This run uses the IHP SG13G2 PDK with a modified .lib file. The gates' delay, capacitance and power values were changed, so the results differ from those of the original IHP SG13G2. The other PDK files (.lef, .gds, wire RC) are unchanged.

[src/rtl/inst_loader.sv]
// inst_loader: boot-time instruction loader for the single-cycle LEGv8 core.
// Receives a byte stream (16-bit LE word count, then 4*N LE payload bytes),
// writes assembled words into instruction memory, holds the core in reset
// until the program is loaded, then releases it and idles until rst_n.
// Optional feature macro: INST_LOADER_CSUM_EN appends an XOR checksum byte
// to the stream that must match the payload or the load aborts.
module inst_loader #(
    parameter int ADDR_W = 8
) (
    input  logic              clk,
    input  logic              rst_n,
    input  logic [7:0]        rx_data,
    input  logic              rx_valid,
    output logic              rx_ready,
    output logic              imem_we,
    output logic [ADDR_W-1:0] imem_addr,
    output logic [31:0]       imem_wdata,
    output logic              core_rst_n,
    output logic              done,
    output logic              err
);

    localparam logic [2:0] S_LEN0 = 3'd0;
    localparam logic [2:0] S_LEN1 = 3'd1;
    localparam logic [2:0] S_DATA = 3'd2;
`ifdef INST_LOADER_CSUM_EN
    localparam logic [2:0] S_CSUM = 3'd3;
`endif
    localparam logic [2:0] S_WAIT = 3'd4;
    localparam logic [2:0] S_RUN  = 3'd5;
    localparam logic [2:0] S_ERR  = 3'd6;

    // State entered once the payload (or an empty count) has been consumed.
`ifdef INST_LOADER_CSUM_EN
    localparam logic [2:0] S_AFTER_DATA = S_CSUM;
`else
    localparam logic [2:0] S_AFTER_DATA = S_WAIT;
`endif

    // Largest word count that fits in instruction memory.
    localparam logic [16:0] MAX_WORDS = 17'd1 << ADDR_W;

    logic [2:0]      state;
    logic [2:0]      state_nx;
    logic [7:0]      len_lo;
    logic [16:0]     n_words;
    logic [1:0]      byte_cnt;
    logic [ADDR_W:0] word_cnt;
    logic [23:0]     byte_buf;
    logic            acc;
    logic [16:0]     n_in;
    logic            last_word;

`ifdef INST_LOADER_CSUM_EN
    logic [7:0]      csum;
`endif

    assign acc       = rx_valid && rx_ready;
    assign n_in      = {1'b0, rx_data, len_lo};
    assign last_word = (17'(word_cnt) + 17'd1) == n_words;

    // Next-state decode; RUN and ERR are terminal until rst_n.
    always_comb begin
        state_nx = state;
        case (state)
            S_LEN0: if (acc) state_nx = S_LEN1;
            S_LEN1: begin
                if (acc) begin
                    if (n_in > MAX_WORDS)
                        state_nx = S_ERR;
                    else if (n_in == 17'd0)
                        state_nx = S_AFTER_DATA;
                    else
                        state_nx = S_DATA;
                end
            end
            S_DATA: if (acc && byte_cnt == 2'd3 && last_word) state_nx = S_AFTER_DATA;
`ifdef INST_LOADER_CSUM_EN
            S_CSUM: if (acc) state_nx = (rx_data == csum) ? S_WAIT : S_ERR;
`endif
            S_WAIT: state_nx = S_RUN;
            S_RUN:  state_nx = S_RUN;
            S_ERR:  state_nx = S_ERR;
            default: state_nx = S_ERR;
        endcase
    end

    // State register and status outputs, registered from the next-state decode.
    always_ff @(posedge clk or negedge rst_n) begin
        if (!rst_n) begin
            state      <= S_LEN0;
            rx_ready   <= 1'b0;
            core_rst_n <= 1'b0;
            done       <= 1'b0;
            err        <= 1'b0;
        end else begin
            state      <= state_nx;
            rx_ready   <= (state_nx == S_LEN0) || (state_nx == S_LEN1) ||
`ifdef INST_LOADER_CSUM_EN
                          (state_nx == S_CSUM) ||
`endif
                          (state_nx == S_DATA);
            core_rst_n <= (state_nx == S_RUN);
            done       <= (state_nx == S_RUN);
            err        <= (state_nx == S_ERR);
        end
    end

    // Count capture, byte assembly and the one-cycle memory write strobe.
    always_ff @(posedge clk or negedge rst_n) begin
        if (!rst_n) begin
            len_lo     <= '0;
            n_words    <= '0;
            byte_cnt   <= '0;
            word_cnt   <= '0;
            byte_buf   <= '0;
            imem_we    <= 1'b0;
            imem_addr  <= '0;
            imem_wdata <= '0;
        end else begin
            imem_we <= 1'b0;
            if (acc && state == S_LEN0)
                len_lo <= rx_data;
            if (acc && state == S_LEN1)
                n_words <= n_in;
            if (acc && state == S_DATA) begin
                byte_cnt <= byte_cnt + 2'd1;
                byte_buf <= {rx_data, byte_buf[23:8]};
                if (byte_cnt == 2'd3) begin
                    imem_we    <= 1'b1;
                    imem_addr  <= word_cnt[ADDR_W-1:0];
                    imem_wdata <= {rx_data, byte_buf};
                    word_cnt   <= word_cnt + (ADDR_W+1)'(1);
                end
            end
        end
    end

`ifdef INST_LOADER_CSUM_EN
    // Running XOR over payload bytes only; count bytes are excluded.
    always_ff @(posedge clk or negedge rst_n) begin
        if (!rst_n)
            csum <= '0;
        else if (acc && state == S_DATA)
            csum <= csum ^ rx_data;
    end
`endif

endmodule
[config.mk]
export PLATFORM = ihp-sg13g2
export DESIGN_NAME = inst_loader
export DESIGN_NICKNAME = d
export VERILOG_FILES = /design/src/rtl/inst_loader.sv
export SDC_FILE = /design/constraint.sdc
export NUM_CORES = 1
export LEC_CHECK = 0
export BUFFER_PORTS_ARGS = -buffer_cell sg13g2_buf_1
export CAP_MARGIN = 20
export CORE_MARGIN = 24
export CORE_UTILIZATION = 55
export CTS_CLUSTER_SIZE = 7
export DETAILED_ROUTE_END_ITERATION = 8
export GPL_ROUTABILITY_DRIVEN = 0
export LIB_FILES = /design/modified/sg13g2_stdcell_typ_1p20V_25C.lib
export PLACE_DENSITY = 0.79
export SYNTH_ARGS = -nofsm -noshare
export SYNTH_HDL_FRONTEND = slang
export SYNTH_SLANG_ARGS = --single-unit
[constraint.sdc]
create_clock -name clk -period 1.3 [get_ports clk]
set_input_delay 0.065 -clock clk [delete_from_list [all_inputs] [get_ports clk]]
set_output_delay 0.065 -clock clk [all_outputs]
set_load 0.05 [all_outputs]
[ihp-sg13g2_excerpts/config.mk]
# Excerpt of ihp-sg13g2/config.mk
# A value set with ?= is a default, which the design's own settings replace.
export DONT_USE_CELLS += \
sg13g2_lgcp_1 \
sg13g2_sighold \
sg13g2_slgcp_1 \
sg13g2_dfrbp_2
export IO_PLACER_V ?= Metal2
export IO_PLACER_H ?= Metal3
export CORE_MARGIN ?= 17.5
export PLACE_DENSITY ?= 0.65
export MIN_ROUTING_LAYER    ?= Metal2
export MAX_ROUTING_LAYER    ?= Metal5
[ihp-sg13g2_excerpts/tech.lef]
# Excerpt of ihp-sg13g2/lef/sg13g2_tech.lef
LAYER Metal1
  TYPE ROUTING ;
  DIRECTION HORIZONTAL ;
  PITCH 0.42 ;
  WIDTH 0.16 ;
END Metal1
LAYER Metal2
  TYPE ROUTING ;
  DIRECTION VERTICAL ;
  PITCH 0.48 ;
  WIDTH 0.20 ;
END Metal2
LAYER Metal3
  TYPE ROUTING ;
  DIRECTION HORIZONTAL ;
  PITCH 0.42 ;
  WIDTH 0.20 ;
END Metal3
LAYER Metal4
  TYPE ROUTING ;
  DIRECTION VERTICAL ;
  PITCH 0.48 ;
  WIDTH 0.20 ;
END Metal4
LAYER Metal5
  TYPE ROUTING ;
  DIRECTION HORIZONTAL ;
  PITCH 0.42 ;
  WIDTH 0.20 ;
END Metal5
# Excerpt of ihp-sg13g2/lef/sg13g2_stdcell.lef
SITE CoreSite
  CLASS CORE ;
  SIZE 0.48 BY 3.78 ;
END CoreSite
[ihp-sg13g2_excerpts/setRC.tcl]
# Excerpt of ihp-sg13g2/setRC.tcl
# kohm/um and pF/um, for estimates until the routed wires are extracted.
set_layer_rc -layer Metal2 -resistance 2.53519E-03 -capacitance 1.69121E-04
set_layer_rc -layer Metal3 -resistance 1.54329E-03 -capacitance 1.82832E-04
set_layer_rc -layer Metal4 -resistance 6.31424E-04 -capacitance 1.66454E-04
set_layer_rc -layer Metal5 -resistance 6.84051E-04 -capacitance 8.57431E-05
set_wire_rc -signal -resistance 2.07259E-03 -capacitance 1.73072E-04
set_wire_rc -clock -resistance 2.48603E-03 -capacitance 1.44812E-04
[ihp-sg13g2_excerpts/modified/cells.lib]
/* Modified .lib (not the original IHP SG13G2 values) */
/* Excerpt of the modified library that the flow read. Cells: for some kinds of gate, the type with
   the most total area after synthesis (run 1). Some cells of the worst setup path after layout (run
   1) are included. Delay tables are given for some arcs of that path, cut to the rows and columns
   near its slews and loads. Where several tables fit an arc's edges, the slowest sets its delay;
   tables that set no delay on this path are left out. The other tables are samples, cut to their
   first index points. Other cells, attributes and tables are omitted. */
/* /design/modified/sg13g2_stdcell_typ_1p20V_25C.lib (modified) */
library (sg13g2_stdcell_typ_1p20V_25C) {
  delay_model : table_lookup;
  capacitive_load_unit (1,pf);
  leakage_power_unit : "1pW";
  time_unit : "1ns";
  voltage_unit : "1V";
  nom_voltage : 1.2;
  power_lut_template (POWER_7x7ds1) {
    variable_1 : input_transition_time;
    variable_2 : total_output_net_capacitance;
  }
  lu_table_template (TIMING_DELAY_7x7ds1) {
    variable_1 : input_net_transition;
    variable_2 : total_output_net_capacitance;
  }
  power_lut_template (passive_POWER_7x1ds1) {
    variable_1 : input_transition_time;
  }
  cell (sg13g2_a21oi_1) {
    area : 9.072;
    cell_leakage_power : 141.951;
    pin (Y) {
      direction : "output";
      function : "!((A1*A2)+B1)";
      timing () {
        related_pin : "A1";
        timing_sense : negative_unate;
        timing_type : combinational;
        cell_rise (TIMING_DELAY_7x7ds1) {
          index_1 ("0.0186, 0.0966, 0.174");
          index_2 ("0.001, 0.0234, 0.039");
          values ( \
            "0.0384664, 0.146536, 0.220364", \
            "0.0595712, 0.173153, 0.247328", \
            "0.071124, 0.195531, 0.270649" \
          );
        }
      }
    }
    pin (A1) {
      direction : "input";
      capacitance : 0.00253169;
      rise_capacitance : 0.00250817;
      fall_capacitance : 0.00255521;
    }
    pin (A2) {
      direction : "input";
      capacitance : 0.00256157;
      rise_capacitance : 0.00260049;
      fall_capacitance : 0.00252265;
    }
    pin (B1) {
      direction : "input";
      capacitance : 0.00241776;
      rise_capacitance : 0.00247699;
      fall_capacitance : 0.00235854;
    }
  }
  cell (sg13g2_and4_1) {
    area : 14.5152;
    cell_leakage_power : 223.306;
    pin (X) {
      direction : "output";
      function : "(A*B*C*D)";
      timing () {
        related_pin : "A";
        timing_sense : positive_unate;
        timing_type : combinational;
        cell_rise (TIMING_DELAY_7x7ds1) {
          index_1 ("0.0186, 0.0966, 0.174");
          index_2 ("0.001, 0.0234");
          values ( \
            "0.144504, 0.249745", \
            "0.182702, 0.288815", \
            "0.2139, 0.321177" \
          );
        }
      }
    }
    pin (A) {
      direction : "input";
      capacitance : 0.00199061;
      rise_capacitance : 0.00197938;
      fall_capacitance : 0.00200184;
    }
    pin (B) {
      direction : "input";
      capacitance : 0.00209646;
      rise_capacitance : 0.00212542;
      fall_capacitance : 0.0020675;
    }
    pin (C) {
      direction : "input";
      capacitance : 0.0020926;
      rise_capacitance : 0.00212937;
      fall_capacitance : 0.00205582;
    }
    pin (D) {
      direction : "input";
      capacitance : 0.00209929;
      rise_capacitance : 0.00214399;
      fall_capacitance : 0.00205457;
    }
  }
  cell (sg13g2_buf_1) {
    area : 7.2576;
    cell_leakage_power : 187.539;
    pin (X) {
      direction : "output";
      function : "A";
      timing () {
        related_pin : "A";
        timing_sense : positive_unate;
        timing_type : combinational;
        cell_rise (TIMING_DELAY_7x7ds1) {
          index_1 ("0.0966, 0.174");
          index_2 ("0.0234, 0.039, 0.0648, 0.108");
          values ( \
            "0.107444, 0.13887, 0.190577, 0.277217", \
            "0.122961, 0.154327, 0.206121, 0.292645" \
          );
        }
      }
    }
    pin (A) {
      direction : "input";
      capacitance : 0.00237656;
      rise_capacitance : 0.00240737;
      fall_capacitance : 0.00234575;
    }
  }
  cell (sg13g2_dfrbpq_1) {
    area : 48.9888;
    cell_leakage_power : 1077.19;
    pin (Q) {
      direction : "output";
      function : "IQ";
      timing () {
        related_pin : "CLK";
        timing_sense : non_unate;
        timing_type : rising_edge;
        cell_rise (TIMING_DELAY_7x7ds1) {
          index_1 ("0.0186, 0.0966");
          index_2 ("0.001, 0.0234");
          values ( \
            "0.134428, 0.190538", \
            "0.166739, 0.223344" \
          );
        }
      }
    }
    pin (CLK) {
      direction : "input";
      capacitance : 0.00227114;
      rise_capacitance : 0.00243487;
      fall_capacitance : 0.00208012;
      internal_power () {
        rise_power (passive_POWER_7x1ds1) {
          index_1 ("0.0186, 0.0966");
          values ( \
            "0.0150236, 0.0144983" \
          );
        }
      }
    }
    pin (D) {
      direction : "input";
      capacitance : 0.00116409;
      rise_capacitance : 0.00115581;
      fall_capacitance : 0.00117237;
    }
    pin (RESET_B) {
      direction : "input";
      capacitance : 0.00417106;
      rise_capacitance : 0.0041792;
      fall_capacitance : 0.00416427;
    }
    ff (IQ,IQN) {
      clear : "RESET_B'";
      clocked_on : "CLK";
      next_state : "D";
    }
  }
  cell (sg13g2_inv_1) {
    area : 5.4432;
    cell_leakage_power : 82.5342;
    pin (Y) {
      direction : "output";
      function : "!(A)";
      timing () {
        related_pin : "A";
        timing_sense : negative_unate;
        timing_type : combinational;
        cell_rise (TIMING_DELAY_7x7ds1) {
          index_1 ("0.0186, 0.0966");
          index_2 ("0.001, 0.0234");
          values ( \
            "0.0230325, 0.0950845", \
            "0.0446134, 0.142664" \
          );
        }
      }
    }
    pin (A) {
      direction : "input";
      capacitance : 0.00232263;
      rise_capacitance : 0.00236455;
      fall_capacitance : 0.00228073;
    }
  }
  cell (sg13g2_mux2_1) {
    area : 18.144;
    cell_leakage_power : 293.143;
    pin (X) {
      direction : "output";
      function : "(!S*A0)+(S*A1)";
      timing () {
        related_pin : "S";
        timing_sense : negative_unate;
        timing_type : combinational;
        when : "(A0 * !A1)";
        cell_fall (TIMING_DELAY_7x7ds1) {
          index_1 ("0.0186, 0.0966, 0.174");
          index_2 ("0.001, 0.0234");
          values ( \
            "0.0970249, 0.143279", \
            "0.120394, 0.166598", \
            "0.135286, 0.181407" \
          );
        }
      }
      internal_power () {
        related_pin : "S";
        rise_power (POWER_7x7ds1) {
          index_1 ("0.0186, 0.0966");
          index_2 ("0.001, 0.0234, 0.039");
          values ( \
            "0.011709, 0.0122, 0.0122355", \
            "0.0115912, 0.0120573, 0.0121326" \
          );
        }
      }
    }
    pin (A0) {
      direction : "input";
      capacitance : 0.00239127;
      rise_capacitance : 0.00242779;
      fall_capacitance : 0.00235475;
    }
    pin (A1) {
      direction : "input";
      capacitance : 0.00248076;
      rise_capacitance : 0.00251713;
      fall_capacitance : 0.0024444;
    }
    pin (S) {
      direction : "input";
      capacitance : 0.00434327;
      rise_capacitance : 0.00438307;
      fall_capacitance : 0.00430347;
    }
  }
  cell (sg13g2_nand2_1) {
    area : 7.2576;
    cell_leakage_power : 151.929;
    pin (Y) {
      direction : "output";
      function : "!(A*B)";
    }
    pin (A) {
      direction : "input";
      capacitance : 0.00242418;
      rise_capacitance : 0.00245922;
      fall_capacitance : 0.00238914;
    }
    pin (B) {
      direction : "input";
      capacitance : 0.00250162;
      rise_capacitance : 0.00260067;
      fall_capacitance : 0.00240257;
    }
  }
  cell (sg13g2_nand3b_1) {
    area : 12.7008;
    pin (Y) {
      direction : "output";
      function : "!(!A_N*B*C)";
      timing () {
        related_pin : "B";
        timing_sense : negative_unate;
        timing_type : combinational;
        cell_fall (TIMING_DELAY_7x7ds1) {
          index_1 ("0.0186, 0.0966");
          index_2 ("0.001, 0.0234, 0.039");
          values ( \
            "0.0556692, 0.190496, 0.282888", \
            "0.0802176, 0.22368, 0.31653" \
          );
        }
      }
    }
    pin (A_N) {
      direction : "input";
      capacitance : 0.00186695;
      rise_capacitance : 0.00189212;
      fall_capacitance : 0.00184178;
    }
    pin (B) {
      direction : "input";
      capacitance : 0.0024974;
      rise_capacitance : 0.00258618;
      fall_capacitance : 0.0024086;
    }
    pin (C) {
      direction : "input";
      capacitance : 0.00251147;
      rise_capacitance : 0.00261337;
      fall_capacitance : 0.00240957;
    }
  }
  cell (sg13g2_nor3_1) {
    area : 9.072;
    cell_leakage_power : 106.494;
    pin (Y) {
      direction : "output";
      function : "!(A+B+C)";
      timing () {
        related_pin : "B";
        timing_sense : negative_unate;
        timing_type : combinational;
        cell_rise (TIMING_DELAY_7x7ds1) {
          index_1 ("0.0186, 0.0966, 0.174");
          index_2 ("0.001, 0.0234");
          values ( \
            "0.057063, 0.216132", \
            "0.0771863, 0.239115", \
            "0.0899384, 0.260106" \
          );
        }
      }
    }
    pin (A) {
      direction : "input";
      capacitance : 0.00273999;
      rise_capacitance : 0.00270282;
      fall_capacitance : 0.00277716;
    }
    pin (B) {
      direction : "input";
      capacitance : 0.00275026;
      rise_capacitance : 0.00274151;
      fall_capacitance : 0.00275901;
    }
    pin (C) {
      direction : "input";
      capacitance : 0.00263787;
      rise_capacitance : 0.00270832;
      fall_capacitance : 0.00256742;
    }
  }
  cell (sg13g2_o21ai_1) {
    area : 9.072;
    cell_leakage_power : 281.141;
    pin (Y) {
      direction : "output";
      function : "!((A1+A2)*B1)";
      timing () {
        related_pin : "A1";
        timing_sense : negative_unate;
        timing_type : combinational;
        cell_rise (TIMING_DELAY_7x7ds1) {
          index_1 ("0.0186, 0.0966, 0.174");
          index_2 ("0.001, 0.0234");
          values ( \
            "0.0594889, 0.199028", \
            "0.08486, 0.227868", \
            "0.101357, 0.252551" \
          );
        }
      }
    }
    pin (A1) {
      direction : "input";
      capacitance : 0.00350641;
      rise_capacitance : 0.00360275;
      fall_capacitance : 0.00341008;
    }
    pin (A2) {
      direction : "input";
      capacitance : 0.00347422;
      rise_capacitance : 0.00366864;
      fall_capacitance : 0.00327981;
    }
    pin (B1) {
      direction : "input";
      capacitance : 0.00333802;
      rise_capacitance : 0.0034316;
      fall_capacitance : 0.00324443;
    }
  }
  cell (sg13g2_or3_1) {
    area : 12.7008;
    cell_leakage_power : 212.146;
    pin (X) {
      direction : "output";
      function : "(A+B+C)";
      timing () {
        related_pin : "A";
        timing_sense : positive_unate;
        timing_type : combinational;
        cell_rise (TIMING_DELAY_7x7ds1) {
          index_1 ("0.0186, 0.0966, 0.174");
          index_2 ("0.001, 0.0234, 0.039");
          values ( \
            "0.0845689, 0.173178, 0.230438", \
            "0.138129, 0.227255, 0.284463", \
            "0.174543, 0.265099, 0.322257" \
          );
        }
      }
    }
    pin (A) {
      direction : "input";
      capacitance : 0.00267206;
      rise_capacitance : 0.00268295;
      fall_capacitance : 0.00266117;
    }
    pin (B) {
      direction : "input";
      capacitance : 0.00260346;
      rise_capacitance : 0.00264131;
      fall_capacitance : 0.00256561;
    }
    pin (C) {
      direction : "input";
      capacitance : 0.00247517;
      rise_capacitance : 0.00257437;
      fall_capacitance : 0.00237598;
    }
  }
  cell (sg13g2_xnor2_1) {
    area : 14.5152;
    cell_leakage_power : 241.511;
    pin (Y) {
      direction : "output";
      function : "!(A^B)";
      timing () {
        related_pin : "A";
        timing_sense : non_unate;
        timing_type : combinational;
        cell_rise (TIMING_DELAY_7x7ds1) {
          index_1 ("0.0186, 0.0966, 0.174");
          index_2 ("0.001, 0.0234, 0.039");
          values ( \
            "0.041341, 0.141675, 0.210024", \
            "0.0622727, 0.166123, 0.234748", \
            "0.0752759, 0.187239, 0.256457" \
          );
        }
      }
      internal_power () {
        related_pin : "B";
        rise_power (POWER_7x7ds1) {
          index_1 ("0.0186, 0.0966, 0.174");
          index_2 ("0.001, 0.0234, 0.039");
          values ( \
            "0.0081933, 0.00815925, 0.00797336", \
            "0.00784599, 0.00800837, 0.00796891", \
            "0.00785174, 0.00802273, 0.00796609" \
          );
        }
      }
    }
    pin (A) {
      direction : "input";
      capacitance : 0.00427256;
      rise_capacitance : 0.00429778;
      fall_capacitance : 0.00424734;
    }
    pin (B) {
      direction : "input";
      capacitance : 0.00386712;
      rise_capacitance : 0.0038833;
      fall_capacitance : 0.00385093;
    }
  }
}
(results with the modified .lib)
==> Use of the excerpt's cells after synthesis (run 1) <==
{ "synth_cell_usage": {"columns": ["lib_cell", "count", "area_um2"], "rows": [
  ["dfrbpq_1", 106, 5192.8],
  ["mux2_1", 89, 1614.8],
  ["xnor2_1", 17, 246.8],
  ["nand2_1", 16, 116.1],
  ["nor3_1", 11, 99.8],
  ["buf_1", 12, 87.1],
  ["o21ai_1", 7, 63.5],
  ["inv_1", 9, 49.0],
  ["nand3b_1", 3, 38.1],
  ["a21oi_1", 4, 36.3],
  ["or3_1", 2, 25.4],
  ["and4_1", 1, 14.5],
  ["other types (13)", 36, 372.0],
  ["all cells", 313, 7956.1]
]} }

==> Cell delays on the worst setup path of the routed design (run 1) <==
Extracted parasitics: loads include the wires, and delays are computed at the effective capacitance, not at the whole load.
{ "layout_path_start": {"path_kind": "register to register", "launch_clk_at_ns": 0.2339} }
{ "layout_arcs": {"columns": ["lib_cell", "arc", "edge_in_out", "input_wire_delay_ns", "input_slew_ns", "fanout", "load_pF", "cell_delay_ns", "out_arrival_ns"], "rows": [
  ["dfrbpq_1", "CLK to Q", "rise to rise", 0.0000, 0.0238, 3, 0.0136, 0.1682, 0.4021],
  ["nand3b_1", "B to Y", "rise to fall", 0.0003, 0.0551, 4, 0.0148, 0.1527, 0.5550],
  ["nor3_1", "B to Y", "fall to rise", 0.0001, 0.1434, 2, 0.0126, 0.1714, 0.7265],
  ["buf_1", "A to X", "rise to rise", 0.0002, 0.1565, 6, 0.0337, 0.1398, 0.8665],
  ["buf_1", "A to X", "rise to rise", 0.0002, 0.1032, 6, 0.0386, 0.1389, 1.0057],
  ["buf_1", "A to X", "rise to rise", 0.0006, 0.1172, 7, 0.0472, 0.1591, 1.1653],
  ["mux2_1", "S to X", "rise to fall", 0.0006, 0.1420, 1, 0.0073, 0.1420, 1.3079]
]} }
{ "layout_capture": {"arrival_ns": 1.3080, "t_required_ns": 1.4346, "setup_slack_ns": 0.1266} }

(results with the modified .lib)
==> impl_metrics.prom, run 1 <==
# TYPE chip_impl_metric gauge
chip_impl_info{name="status",value="complete, but fails checks"} 1
chip_impl_info{name="failed_checks",value="fanout limit"} 1
chip_impl_metric{name="number_of_global_route_vias_before_repair",unit=""} 2853
chip_impl_metric{name="ys_seq_area_share",unit="%"} 65.3
chip_impl_metric{name="chipWidth",unit="um"} 168
chip_impl_metric{name="clock-sinks",unit=""} 106
chip_impl_info{name="min_delay_path_class",value="input pin to flip-flop"} 1
chip_impl_metric{name="via_per_inst",unit=""} 6.24
chip_impl_metric{name="antenna_left",unit=""} 0
chip_impl_metric{name="reg_to_reg_setup_timing_slack",unit="ns"} 0.13
chip_impl_metric{name="slew-limit-headroom",unit="%"} 85.3
chip_impl_metric{name="p_leak",unit="uW"} 0.708
chip_impl_metric{name="actual_transition_at_the_worst_max_transition_pin",unit="ns"} 0.369
chip_impl_metric{name="period_minus_slack",unit="ns"} 1.17
chip_impl_info{name="worst_path_max_delay_cell",value="dfrbpq_1"} 1
chip_impl_metric{name="post-route-util",unit="%"} 64.3
chip_impl_metric{name="tritoncts.num_buffers",unit=""} 17
chip_impl_metric{name="share_seq_of_total_power",unit="%"} 76.6
chip_impl_metric{name="dp_slack",unit="ns"} 0.0695
chip_impl_metric{name="synthesis_warning_total",unit=""} 1
chip_impl_metric{name="cts-root-to-sink-buffers",unit=""} 2
chip_impl_info{name="synth_top_area_cell",value="dfrbpq_1"} 1
chip_impl_info{name="cp-end-kind",value="flip-flop"} 1
chip_impl_metric{name="synth_fp_nets",unit=""} 324
chip_impl_metric{name="setup_viol_count_final",unit=""} 0
chip_impl_info{name="critical_path_class",value="flip-flop to flip-flop"} 1
chip_impl_metric{name="report.final.hold_viol_count",unit=""} 0
chip_impl_metric{name="synth.avg_cell_area",unit="um2"} 25.4
chip_impl_metric{name="final_skew",unit="ns"} 0.00487
chip_impl_metric{name="p_switching",unit="uW"} 808
chip_impl_info{name="synth.top_cells.by_area",value="dfrbpq_1, mux2_1, xnor2_1, nand2_1, nor3_1"} 1
chip_impl_metric{name="globalRouteTotalUtil",unit="%"} 6.19
chip_impl_metric{name="effective_utilization_at_floorplan",unit="%"} 56.6
chip_impl_metric{name="post-dp-hpwl",unit="um"} 9530
chip_impl_metric{name="power",unit="uW"} 7950
chip_impl_metric{name="core",unit="um2"} 14100
chip_impl_metric{name="timing.hold.ws",unit="ns"} 0.0231
chip_impl_metric{name="max-cap-violations",unit=""} 0
chip_impl_metric{name="internal_power",unit="uW"} 7140
chip_impl_metric{name="top_level_ports",unit=""} 56
chip_impl_info{name="timing.critical_path.mode_cell",value="buf_1"} 1
chip_impl_metric{name="clock_power_share",unit="%"} 21.3
chip_impl_metric{name="io_buffers",unit=""} 55
chip_impl_metric{name="grt_first_pass_wirelength",unit="um"} 19700
chip_impl_metric{name="drt_wl_total",unit="um"} 12300
chip_impl_info{name="critPathLaunchType",value="flip-flop"} 1
chip_impl_metric{name="vdd_ir_drop_max",unit="uV"} 10300
chip_impl_metric{name="period_share",unit="%"} 90.3
chip_impl_metric{name="mappedNetlistArea",unit="um2"} 7960
chip_impl_metric{name="syn_inst",unit=""} 313
chip_impl_metric{name="timing.critical_path.fanout_max",unit=""} 7
chip_impl_info{name="synth_most_common_cell",value="dfrbpq_1"} 1
chip_impl_metric{name="wire_per_inst",unit="um"} 29.1
chip_impl_metric{name="num_antenna_cells",unit=""} 0
chip_impl_metric{name="switching_share",unit="%"} 10.2
chip_impl_metric{name="cts.clk_slew.worst_paths",unit="ns"} 0.02
chip_impl_metric{name="layout-drive-gt1-share",unit="%"} 5.44
chip_impl_metric{name="grt_antenna_before_repair",unit=""} 0
chip_impl_metric{name="die_outline_height",unit="um"} 168
chip_impl_metric{name="synth-seq-cells",unit=""} 106
chip_impl_metric{name="num_rows",unit=""} 31
chip_impl_metric{name="critPathMaxStageDelay",unit="ns"} 0.17
chip_impl_metric{name="die_area",unit="um2"} 28300
chip_impl_metric{name="setup_total_negative_slack",unit="ns"} 0
chip_impl_metric{name="vias",unit=""} 2639
chip_impl_metric{name="post-route-worst-setup-slack",unit="ns"} 0.127
chip_impl_metric{name="cts.htree.levels",unit=""} 4
chip_impl_metric{name="grt_overflow",unit=""} 0
chip_impl_info{name="synth.cells.most_frequent",value="dfrbpq_1, mux2_1, xnor2_1"} 1
chip_impl_metric{name="grt_start_max_net_pins",unit=""} 17
chip_impl_metric{name="clock_latency",unit="ns"} 0.24
chip_impl_metric{name="cellPowerDensity",unit="nW/um2"} 880
chip_impl_info{name="synth_top_flop_cell",value="dfrbpq_1"} 1
chip_impl_info{name="clock_root_cell",value="buf_4"} 1
chip_impl_metric{name="first_pass_iters",unit=""} 4
chip_impl_metric{name="power.share.combinational",unit="%"} 2.1
chip_impl_metric{name="finalNetCount",unit=""} 430
chip_impl_metric{name="timing.critical_path.required",unit="ns"} 1.43
chip_impl_info{name="timing.critical_path.cells",value="nand3b_1 -> nor3_1 -> buf_1 -> buf_1 -> buf_1 -> mux2_1"} 1
chip_impl_metric{name="drv_fanout",unit=""} 1
chip_impl_info{name="rsz_0062_raised_after_global_routing",value="false"} 1
chip_impl_metric{name="area_growth",unit="%"} 13.6
chip_impl_metric{name="post-synth-top-area-fraction",unit="%"} 65.3
chip_impl_metric{name="number_of_tap_cells_inserted",unit=""} 0
chip_impl_metric{name="first_iter_violations",unit=""} 157
chip_impl_metric{name="worst-endpoint-arrival",unit="ns"} 1.31
chip_impl_metric{name="timing.fmax",unit="MHz"} 852
chip_impl_metric{name="drc",unit=""} 0
chip_impl_info{name="tritoncts_clock_tree",value="done"} 1
chip_impl_metric{name="synth.distinct_cells",unit=""} 25
chip_impl_metric{name="report.final.slew_viol_count",unit=""} 0
## final cells by class
cell class	count	area [um2]
flip-flops and latches	106	5190
clock buffers	23	435
multi-input cells	186	2630
fillers	654	5020
inverters	9	49.0
repair buffers	99	733
## state kept, by name (all words and copies together) (netlist names)
name	cells
state	3
byte_cnt	2
err	1
rx_ready	1
imem_wdata	32
word_cnt	9
byte_buf	24
done	1
imem_addr	8
len_lo	8
n_words	16
imem_we	1
## repair_timing
item / in CTS / in global routing
hold buffers: 0 / 1
endpoints found under the setup margin: 0 / 2
endpoints found under the hold margin: 0 / 1
gates resized for setup: 0 / 1
setup buffers: 0 / 2
## critical path, delay by kind of cell (launching register included)
kind | cells | cell delay (ns)
mux | 1 | 0.14
flops | 1 | 0.17
buf+inv | 3 | 0.44
simple gates | 2 | 0.32
## cell families after synthesis
kind of cell | synth area share [%]
DFF | 65.3
muxes | 20.5
and+or+nand+nor | 7.41
buffers and inverters | 1.71
xor gates and xnor gates | 3.65
AOI/OAI and AO/OA | 1.41
## placed cells by master (no fill, tap or decap), drive strengths merged
cell type	Yosys	final
and2	1	1
or3	3	3
xor2	3	3
nor4	4	4
nand2b	2	2
dfrbpq	106	106
nor2	6	6
nand4	5	5
a21o	1	1
buf	12	121
dlygate4sd3	0	1
nand3b	3	3
nand2	16	16
a21oi	4	4
nand3	5	5
o21ai	7	7
mux2	90	90
or2	2	2
nor2b	4	4
inv	9	9
and4	1	1
and3	1	1
nor3	11	11
xnor2	17	17
## metal layers
metal   global-route usage (%)  wire length (um)  up-vias
Metal1                       -                 -     1405
Metal3                    9.95              5580       55
Metal2                    15.3              6300     1179
Metal5                       0                 0        -
Metal4                   0.127               440        0
## through the flow
stage | std cells | cell area, um2
3_5_place_dp | 397 | 8570
5_1_grt | 423 | 9040
4_1_cts | 420 | 9000
3_3_place_gp | 397 | 8570
6_report | 423 | 9040
2_1_floorplan | 313 | 7960
## power groups by stage
stage / clock, uW / combinational (uW) / sequential, uW
2_1_floorplan: 0 / 71.7 / 6140
3_3_place_gp: 0 / 161 / 6130
3_5_place_dp: 0 / 165 / 6140
4_1_cts: 1730 / 166 / 6090
5_1_grt: 1850 / 183 / 6090
6_report: 1700 / 165 / 6090
## path summary, 6_finish.rpt
path,startpoint,endpoint,cells past startpoint
max reg2reg,rx_ready$_DFF_PN0_,imem_wdata[4]$_DFFE_PN0P_,6
min,rx_data[4],n_words[12]$_DFFE_PN0P_,2
max,rx_ready$_DFF_PN0_,imem_wdata[4]$_DFFE_PN0P_,6
min reg2reg,byte_cnt[1]$_DFFE_PN0P_,byte_cnt[1]$_DFFE_PN0P_,1
min in group asynchronous,rst_n,n_words[14]$_DFFE_PN0P_,1
max in group asynchronous,rst_n,imem_wdata[3]$_DFFE_PN0P_,4
No activity file was read; power rests on OpenSTA's default activity.
==> run 2: changes to the inputs <==
CTS_BUF_LIST = sg13g2_buf_16   (was unset)
MAX_ROUTING_LAYER = Metal4   (was unset)
(results with the modified .lib)
==> impl_metrics.prom, run 2 (synthesized netlist as in run 1, its figures left out) <==
# TYPE chip_impl_metric gauge
chip_impl_info{name="reg.largest.list",value="imem_wdata (32), byte_buf (24), n_words (16)"} 1
chip_impl_metric{name="cts.htree.levels",unit=""} 4
chip_impl_metric{name="final_skew",unit="ns"} 0.0216
chip_impl_metric{name="drc",unit=""} 0
chip_impl_info{name="rsz_0062_raised_after_global_routing",value="false"} 1
chip_impl_metric{name="power.share.combinational",unit="%"} 1.8
chip_impl_metric{name="fill_cells",unit=""} 631
chip_impl_metric{name="period_minus_slack",unit="ns"} 1.17
chip_impl_metric{name="number_of_tap_cells_inserted",unit=""} 0
chip_impl_metric{name="internal_power",unit="uW"} 8110
chip_impl_metric{name="core",unit="um2"} 14100
chip_impl_metric{name="setup_viol_count_final",unit=""} 0
chip_impl_metric{name="critPathMaxStageDelay",unit="ns"} 0.19
chip_impl_metric{name="layout-drive-gt1-share",unit="%"} 5.46
chip_impl_metric{name="drv_fanout",unit=""} 1
chip_impl_metric{name="slew-limit-headroom",unit="%"} 85.1
chip_impl_metric{name="grt_overflow",unit=""} 0
chip_impl_metric{name="clock_latency",unit="ns"} 0.16
chip_impl_metric{name="effective_utilization_at_floorplan",unit="%"} 56.6
chip_impl_metric{name="p_switching",unit="uW"} 971
chip_impl_metric{name="num_rows",unit=""} 31
chip_impl_metric{name="timing.critical_path.required",unit="ns"} 1.35
chip_impl_metric{name="cts-root-to-sink-buffers",unit=""} 2
chip_impl_info{name="final_common_cell",value="dfrbpq_1"} 1
chip_impl_metric{name="first_iter_violations",unit=""} 107
chip_impl_metric{name="top_level_ports",unit=""} 56
chip_impl_metric{name="timing.fmax",unit="MHz"} 852
chip_impl_info{name="critical_path_class",value="flip-flop to flip-flop"} 1
chip_impl_metric{name="largest_register_ffs",unit=""} 32
chip_impl_metric{name="actual_transition_at_the_worst_max_transition_pin",unit="ns"} 0.374
chip_impl_info{name="layout_common_cells",value="dfrbpq_1, buf_1, mux2_1, xnor2_1, buf_16"} 1
chip_impl_metric{name="setup_total_negative_slack",unit="ns"} 0
chip_impl_metric{name="die_outline_height",unit="um"} 168
chip_impl_info{name="cp-end-kind",value="flip-flop"} 1
chip_impl_metric{name="timing.critical_path.fanout_max",unit=""} 7
chip_impl_metric{name="globalRouteTotalUtil",unit="%"} 8.75
chip_impl_metric{name="clock-sinks",unit=""} 106
chip_impl_metric{name="io_buffers",unit=""} 55
chip_impl_info{name="tritoncts_clock_tree",value="done"} 1
chip_impl_metric{name="clock_power_share",unit="%"} 31.0
chip_impl_info{name="clock_root_cell",value="buf_16"} 1
chip_impl_metric{name="post-dp-hpwl",unit="um"} 9530
chip_impl_metric{name="number_of_global_route_vias_before_repair",unit=""} 2880
chip_impl_metric{name="grt_start_max_net_pins",unit=""} 17
chip_impl_info{name="critPathLaunchType",value="flip-flop"} 1
chip_impl_info{name="regMostFlops",value="imem_wdata"} 1
chip_impl_info{name="failed_checks",value="fanout limit"} 1
chip_impl_metric{name="cellPowerDensity",unit="nW/um2"} 968
chip_impl_info{name="min_delay_path_class",value="input pin to flip-flop"} 1
chip_impl_metric{name="wire_per_inst",unit="um"} 30.1
chip_impl_metric{name="vias",unit=""} 2646
chip_impl_metric{name="final_design_area_no_fill",unit="um2"} 9380
chip_impl_metric{name="die_area",unit="um2"} 28300
chip_impl_info{name="timing.critical_path.mode_cell",value="buf_1"} 1
chip_impl_metric{name="first_pass_iters",unit=""} 4
chip_impl_metric{name="timing.hold.ws",unit="ns"} 0.107
chip_impl_metric{name="area_growth",unit="%"} 17.9
chip_impl_metric{name="period_share",unit="%"} 90.2
chip_impl_info{name="timing.critical_path.cells",value="nand3b_1 -> nor3_1 -> buf_1 -> buf_1 -> buf_1 -> mux2_1"} 1
chip_impl_metric{name="p_leak",unit="uW"} 0.681
chip_impl_metric{name="num_antenna_cells",unit=""} 0
chip_impl_metric{name="tritoncts.num_buffers",unit=""} 17
chip_impl_metric{name="antenna_left",unit=""} 0
chip_impl_metric{name="power",unit="uW"} 9080
chip_impl_metric{name="share_seq_of_total_power",unit="%"} 67.2
chip_impl_metric{name="worst-endpoint-arrival",unit="ns"} 1.23
chip_impl_metric{name="report.final.hold_viol_count",unit=""} 0
chip_impl_metric{name="placedInstanceArea",unit="um2"} 8570
chip_impl_info{name="worst_path_max_delay_cell",value="nor3_1"} 1
chip_impl_info{name="crit_family",value="buffers and inverters"} 1
chip_impl_metric{name="grt_antenna_before_repair",unit=""} 0
chip_impl_metric{name="max-cap-violations",unit=""} 0
chip_impl_metric{name="chipWidth",unit="um"} 168
chip_impl_metric{name="via_per_inst",unit=""} 6.29
chip_impl_metric{name="switching_share",unit="%"} 10.7
chip_impl_metric{name="vdd_ir_drop_max",unit="uV"} 9720
chip_impl_metric{name="finalNetCount",unit=""} 428
chip_impl_metric{name="buffer_and_inverter_count_on_the_worst_path",unit=""} 3
chip_impl_metric{name="grt_first_pass_wirelength",unit="um"} 20300
chip_impl_info{name="status",value="complete, but fails checks"} 1
chip_impl_metric{name="report.final.slew_viol_count",unit=""} 0
chip_impl_metric{name="drt_wl_total",unit="um"} 12700
chip_impl_metric{name="place_inst",unit=""} 397
chip_impl_metric{name="layout.cells.non_filler",unit=""} 421
chip_impl_metric{name="cts.clk_slew.worst_paths",unit="ns"} 0.02
[run 2: cell types whose count changed in the layout (fill, tap and decap cells not counted)]
cell and change:
buf_16 +17, buf_8 -16, buf_1 -7, inv_1 +6, buf_4 -1, dlygate4sd3_1 -1
[run 2: area by class of cell]
type / count / area (um2) / share of cell area [%]
Timing Repair Buffer: 97 / 709 / 7.56
Multi-Input combinational cell: 186 / 2630 / 28.0
Inverter: 9 / 49.0 / 0.522
Sequential cell: 106 / 5190 / 55.4
Clock inverter: 6 / 32.7 / 0.348
Clock buffer: 17 / 771 / 8.22
[run 2: final timing paths]
path,from,endpoint,slack (ns),cells past startpoint
worst max-delay path,rx_ready$_DFF_PN0_,imem_wdata[4]$_DFFE_PN0P_,0.13,6
worst min-delay path,rx_data[5],imem_wdata[29]$_DFFE_PN0P_,0.11,2
worst max register to register,rx_ready$_DFF_PN0_,imem_wdata[4]$_DFFE_PN0P_,0.13,6
worst min register to register,byte_cnt[1]$_DFFE_PN0P_,byte_cnt[1]$_DFFE_PN0P_,0.23,1
max in group asynchronous,rst_n,imem_wdata[3]$_DFFE_PN0P_,0.76,4
min in group asynchronous,rst_n,n_words[14]$_DFFE_PN0P_,0.14,1
[run 2: power groups by stage]
| stage | clock [uW] | sequential (uW) | combinational [uW] |
|---|---|---|---|
| floorplan | 0 | 6140 | 71.7 |
| global placement | 0 | 6130 | 161 |
| detailed placement | 0 | 6140 | 165 |
| CTS | 2840 | 6100 | 167 |
| global route | 2950 | 6100 | 183 |
| finish | 2810 | 6100 | 165 |
[run 2: metrics by stage]
stage / worst slack [ns] / util, %
global route: 0.0147 / 66.7
detailed placement: 0.0695 / 60.9
CTS: 0.0424 / 66.7
global placement: 0.153 / 60.9
floorplan: 0.181 / -
finish: 0.127 / 66.7
[run 2: what timing repair did]
action,4_1_cts,5_1_grt
resized for setup,0,1
hold buffers,0,0
setup endpoints to repair,0,2
endpoints found under the hold margin,0,0
setup buffers,0,1
[run 2: layer usage]
layer / part of all wire [%] / wire length [um] / global-route usage, % / vias to the layer above
Metal5: 0 / 0 / - / -
Metal1: - / - / - / 1398
Metal3: 45 / 5650 / 9.87 / 39
Metal4: 1.3 / 166 / 0.127 / 0
Metal2: 54 / 6870 / 15.9 / 1209
==> run 3: changes to the inputs <==
ABC_AREA = 1   (was unset)
clock period = 1.4 ns   (was 1.3 ns; I/O delays follow)
(results with the modified .lib)
==> impl_metrics.prom, run 3 <==
# TYPE chip_impl_metric gauge
chip_impl_metric{name="cts.htree.levels",unit=""} 4
chip_impl_metric{name="actual_transition_at_the_worst_max_transition_pin",unit="ns"} 0.195
chip_impl_info{name="status",value="complete, but fails checks"} 1
chip_impl_metric{name="clock_latency",unit="ns"} 0.15
chip_impl_info{name="synth_most_common_cell",value="dfrbpq_1"} 1
chip_impl_metric{name="placedInstanceArea",unit="um2"} 8530
chip_impl_metric{name="die_outline_height",unit="um"} 168
chip_impl_metric{name="post-synth-top-area-fraction",unit="%"} 65.5
chip_impl_info{name="min-delay-start",value="rx_data[0]"} 1
chip_impl_metric{name="fraction_of_the_mapped_netlist_area_in_compound_gates",unit="%"} 10.3
chip_impl_metric{name="largest_register_ffs",unit=""} 32
chip_impl_metric{name="cts_resized",unit=""} 0
chip_impl_metric{name="number_of_global_route_vias_before_repair",unit=""} 3417
chip_impl_metric{name="slew-limit-headroom",unit="%"} 92.2
chip_impl_metric{name="cts.clk_slew.worst_paths",unit="ns"} 0.02
chip_impl_info{name="clock_root_cell",value="buf_16"} 1
chip_impl_metric{name="synth-xor-area-share",unit="%"} 3.66
chip_impl_info{name="dominant_combinational_cell_family_by_area_after_synthesis",value="simple AND/OR/NAND/NOR gates"} 1
chip_impl_metric{name="die_area",unit="um2"} 28300
chip_impl_metric{name="effective_utilization_at_floorplan",unit="%"} 56.4
chip_impl_info{name="synth_top_flop_cell",value="dfrbpq_1"} 1
chip_impl_metric{name="vdd_ir_drop_max",unit="uV"} 10700
chip_impl_metric{name="worst-endpoint-arrival",unit="ns"} 1.30
chip_impl_metric{name="grt_overflow",unit=""} 0
chip_impl_metric{name="synth-seq-cells",unit=""} 106
chip_impl_info{name="critical_path_source",value="word_cnt[0]$_DFFE_PN0P_"} 1
chip_impl_metric{name="post_cts.repair.setup_buffers",unit=""} 0
chip_impl_metric{name="top_level_ports",unit=""} 56
chip_impl_info{name="tritoncts_clock_tree",value="done"} 1
chip_impl_metric{name="chipWidth",unit="um"} 168
chip_impl_metric{name="number_of_tap_cells_inserted",unit=""} 0
chip_impl_metric{name="report.final.hold_viol_count",unit=""} 0
chip_impl_metric{name="buffer_and_inverter_count_on_the_worst_path",unit=""} 0
chip_impl_metric{name="core",unit="um2"} 14100
chip_impl_metric{name="timing.critical_path.required",unit="ns"} 1.45
chip_impl_metric{name="critPathMaxStageDelay",unit="ns"} 0.21
chip_impl_metric{name="cellPowerDensity",unit="nW/um2"} 1010
chip_impl_info{name="synth_top_area_cell",value="dfrbpq_1"} 1
chip_impl_info{name="crit_family",value="simple AND/OR/NAND/NOR gates"} 1
chip_impl_metric{name="synth.distinct_cells",unit=""} 21
chip_impl_metric{name="report.final.slew_viol_count",unit=""} 0
chip_impl_metric{name="drt_wl_total",unit="um"} 13100
chip_impl_metric{name="grt_start_max_net_pins",unit=""} 17
chip_impl_metric{name="drc",unit=""} 0
chip_impl_metric{name="synth_mux_area_share",unit="%"} 2.29
chip_impl_info{name="layout_common_cells",value="dfrbpq_1, buf_1, nor2_1, a21oi_1, inv_1"} 1
chip_impl_metric{name="cts-root-to-sink-buffers",unit=""} 2
chip_impl_info{name="synth.cells.most_frequent",value="dfrbpq_1, nor2_1, a21oi_1"} 1
chip_impl_info{name="synth.top_cells.by_area",value="dfrbpq_1, a21oi_1, nor2_1, nand2_1, o21ai_1"} 1
chip_impl_metric{name="num_antenna_cells",unit=""} 0
chip_impl_metric{name="finalNetCount",unit=""} 538
chip_impl_metric{name="antenna_left",unit=""} 0
chip_impl_metric{name="globalRouteTotalUtil",unit="%"} 9.24
chip_impl_metric{name="first_pass_iters",unit=""} 4
chip_impl_metric{name="max-cap-violations",unit=""} 0
chip_impl_metric{name="via_per_inst",unit=""} 5.95
chip_impl_info{name="reg.largest.list",value="imem_wdata (32), byte_buf (24), n_words (16)"} 1
chip_impl_metric{name="layout-drive-gt1-share",unit="%"} 4.52
chip_impl_metric{name="drv_fanout",unit=""} 1
chip_impl_metric{name="tritoncts.num_buffers",unit=""} 17
chip_impl_metric{name="io_buffers",unit=""} 55
chip_impl_metric{name="synth.avg_cell_area",unit="um2"} 18.6
chip_impl_metric{name="timing.critical_path.fanout_max",unit=""} 5
chip_impl_info{name="rsz_0062_raised_after_global_routing",value="false"} 1
chip_impl_info{name="regMostFlops",value="imem_wdata"} 1
chip_impl_metric{name="clock-sinks",unit=""} 106
chip_impl_info{name="timing.critical_path.cells",value="nand2_1 -> nor4_1 -> nand2_2 -> nor2_1 -> xnor2_1 -> xnor2_1 -> nand2_1 -> nor3_2 -> nor2b_1 -> nor2b_2 -> nor2_1"} 1
chip_impl_metric{name="grt_first_pass_wirelength",unit="um"} 21900
chip_impl_metric{name="wire_per_inst",unit="um"} 24.7
chip_impl_metric{name="grt_antenna_before_repair",unit=""} 0
chip_impl_metric{name="first_iter_violations",unit=""} 110
chip_impl_info{name="cp-end-kind",value="flip-flop"} 1
chip_impl_metric{name="period_minus_slack",unit="ns"} 1.25
chip_impl_info{name="critical_path_class",value="flip-flop to flip-flop"} 1
chip_impl_metric{name="setup_total_negative_slack",unit="ns"} 0
chip_impl_info{name="min_delay_path_class",value="input pin to flip-flop"} 1
chip_impl_metric{name="ctsHoldBuffers",unit=""} 0
chip_impl_info{name="final_common_cell",value="dfrbpq_1"} 1
chip_impl_metric{name="ys_seq_area_share",unit="%"} 65.5
chip_impl_info{name="r2r_start",value="word_cnt[0]$_DFFE_PN0P_"} 1
chip_impl_metric{name="synth_fp_nets",unit=""} 437
chip_impl_metric{name="p_leak",unit="uW"} 0.688
chip_impl_metric{name="area_growth",unit="%"} 17.7
chip_impl_metric{name="final_skew",unit="ns"} 0.00617
chip_impl_metric{name="num_rows",unit=""} 31
chip_impl_info{name="failed_checks",value="fanout limit"} 1
chip_impl_metric{name="post-dp-hpwl",unit="um"} 9870
chip_impl_metric{name="setup_viol_count_final",unit=""} 0
chip_impl_metric{name="period_share",unit="%"} 89.5
chip_impl_metric{name="timing.fmax",unit="MHz"} 798
chip_impl_metric{name="final_design_area_no_fill",unit="um2"} 9330
chip_impl_metric{name="mappedNetlistArea",unit="um2"} 7930
chip_impl_metric{name="vias",unit=""} 3157
chip_impl_metric{name="syn_inst",unit=""} 426
chip_impl_info{name="critPathLaunchType",value="flip-flop"} 1
chip_impl_metric{name="yosys.area_share.simple",unit="%"} 13.1
chip_impl_metric{name="reg_to_reg_setup_timing_slack",unit="ns"} 0.15
chip_impl_metric{name="synthesis_warning_total",unit=""} 1
chip_impl_info{name="worst_path_max_delay_cell",value="dfrbpq_1"} 1
## run 3: cell count changes in the layout (fill, tap and decap cells not counted), moves of 8 or more
cell,change
inv_1,+37
nor2_1,+59
nand2_1,+27
nor3_1,-8
buf_1,+8
o21ai_1,+26
mux2_1,-79
a21oi_1,+53
## run 3: cell type report
class	count	area, um2
clock buffer	17	771
clock inverter	6	32.7
fill	653	4730
inverter	47	258
multi-input combinational	252	2330
sequential	106	5190
timing repair buffer	103	749
## run 3: logic make-up after synthesis
| family | count (synthesis) |
|---|---|
| mux | 10 |
| flops | 106 |
| simple gates | 132 |
| buf+inv | 68 |
| compound gates | 90 |
| xor+xnor | 20 |
## run 3: per-stage QoR
| stage | utilization, % | setup WS, ns | cells | power (uW) | hold WS (ns) |
|---|---|---|---|---|---|
| 3_3_place_gp | 60.7 | 0.257 | 508 | 6840 | 0.210 |
| 4_1_cts | 66.4 | 0.167 | 531 | 9500 | 0.0539 |
| 3_5_place_dp | 60.7 | 0.191 | 508 | 6860 | 0.215 |
| 6_report | 66.4 | 0.146 | 531 | 9450 | 0.0693 |
| 5_1_grt | 66.4 | 0.0264 | 531 | 9690 | 0.0534 |
| 2_1_floorplan | - | 0.324 | 426 | 6680 | 0.153 |
## run 3: worst paths after layout
check / end / cells past startpoint
setup / recovery: err$_DFF_PN0_ / 11
hold / removal: len_lo[0]$_DFFE_PN0P_ / 3
setup reg to reg: err$_DFF_PN0_ / 11
hold reg to reg: imem_wdata[2]$_DFFE_PN0P_ / 1
max in group asynchronous: imem_wdata[20]$_DFFE_PN0P_ / 4
min in group asynchronous: byte_buf[8]$_DFFE_PN0P_ / 2
## run 3: layer usage
| layer | wire length (um) | track usage, % | share of wire [%] | vias to the layer above |
|---|---|---|---|---|
| Metal5 | 0 | - | 0 | - |
| Metal4 | 128 | 0 | 0.98 | 0 |
| Metal2 | 6940 | 16.7 | 53 | 1462 |
| Metal1 | - | - | - | 1664 |
| Metal3 | 6020 | 10.7 | 46 | 31 |
## run 3: power breakdown
| part | switching [uW] | internal (uW) |
|---|---|---|
| combinational | 295 | 194 |
| clock | 785 | 1820 |
| sequential | 116 | 6240 |
## run 3: worst reg2reg max path, stage by stage, from the launching register on
cell and delay [ns]:
dfrbpq_1 0.21, nand2_1 0.13, nor4_1 0.17, nand2_2 0.11
nor2_1 0.06, xnor2_1 0.09, xnor2_1 0.08, nand2_1 0.08
nor3_2 0.10, nor2b_1 0.05, nor2b_2 0.05, nor2_1 0.03
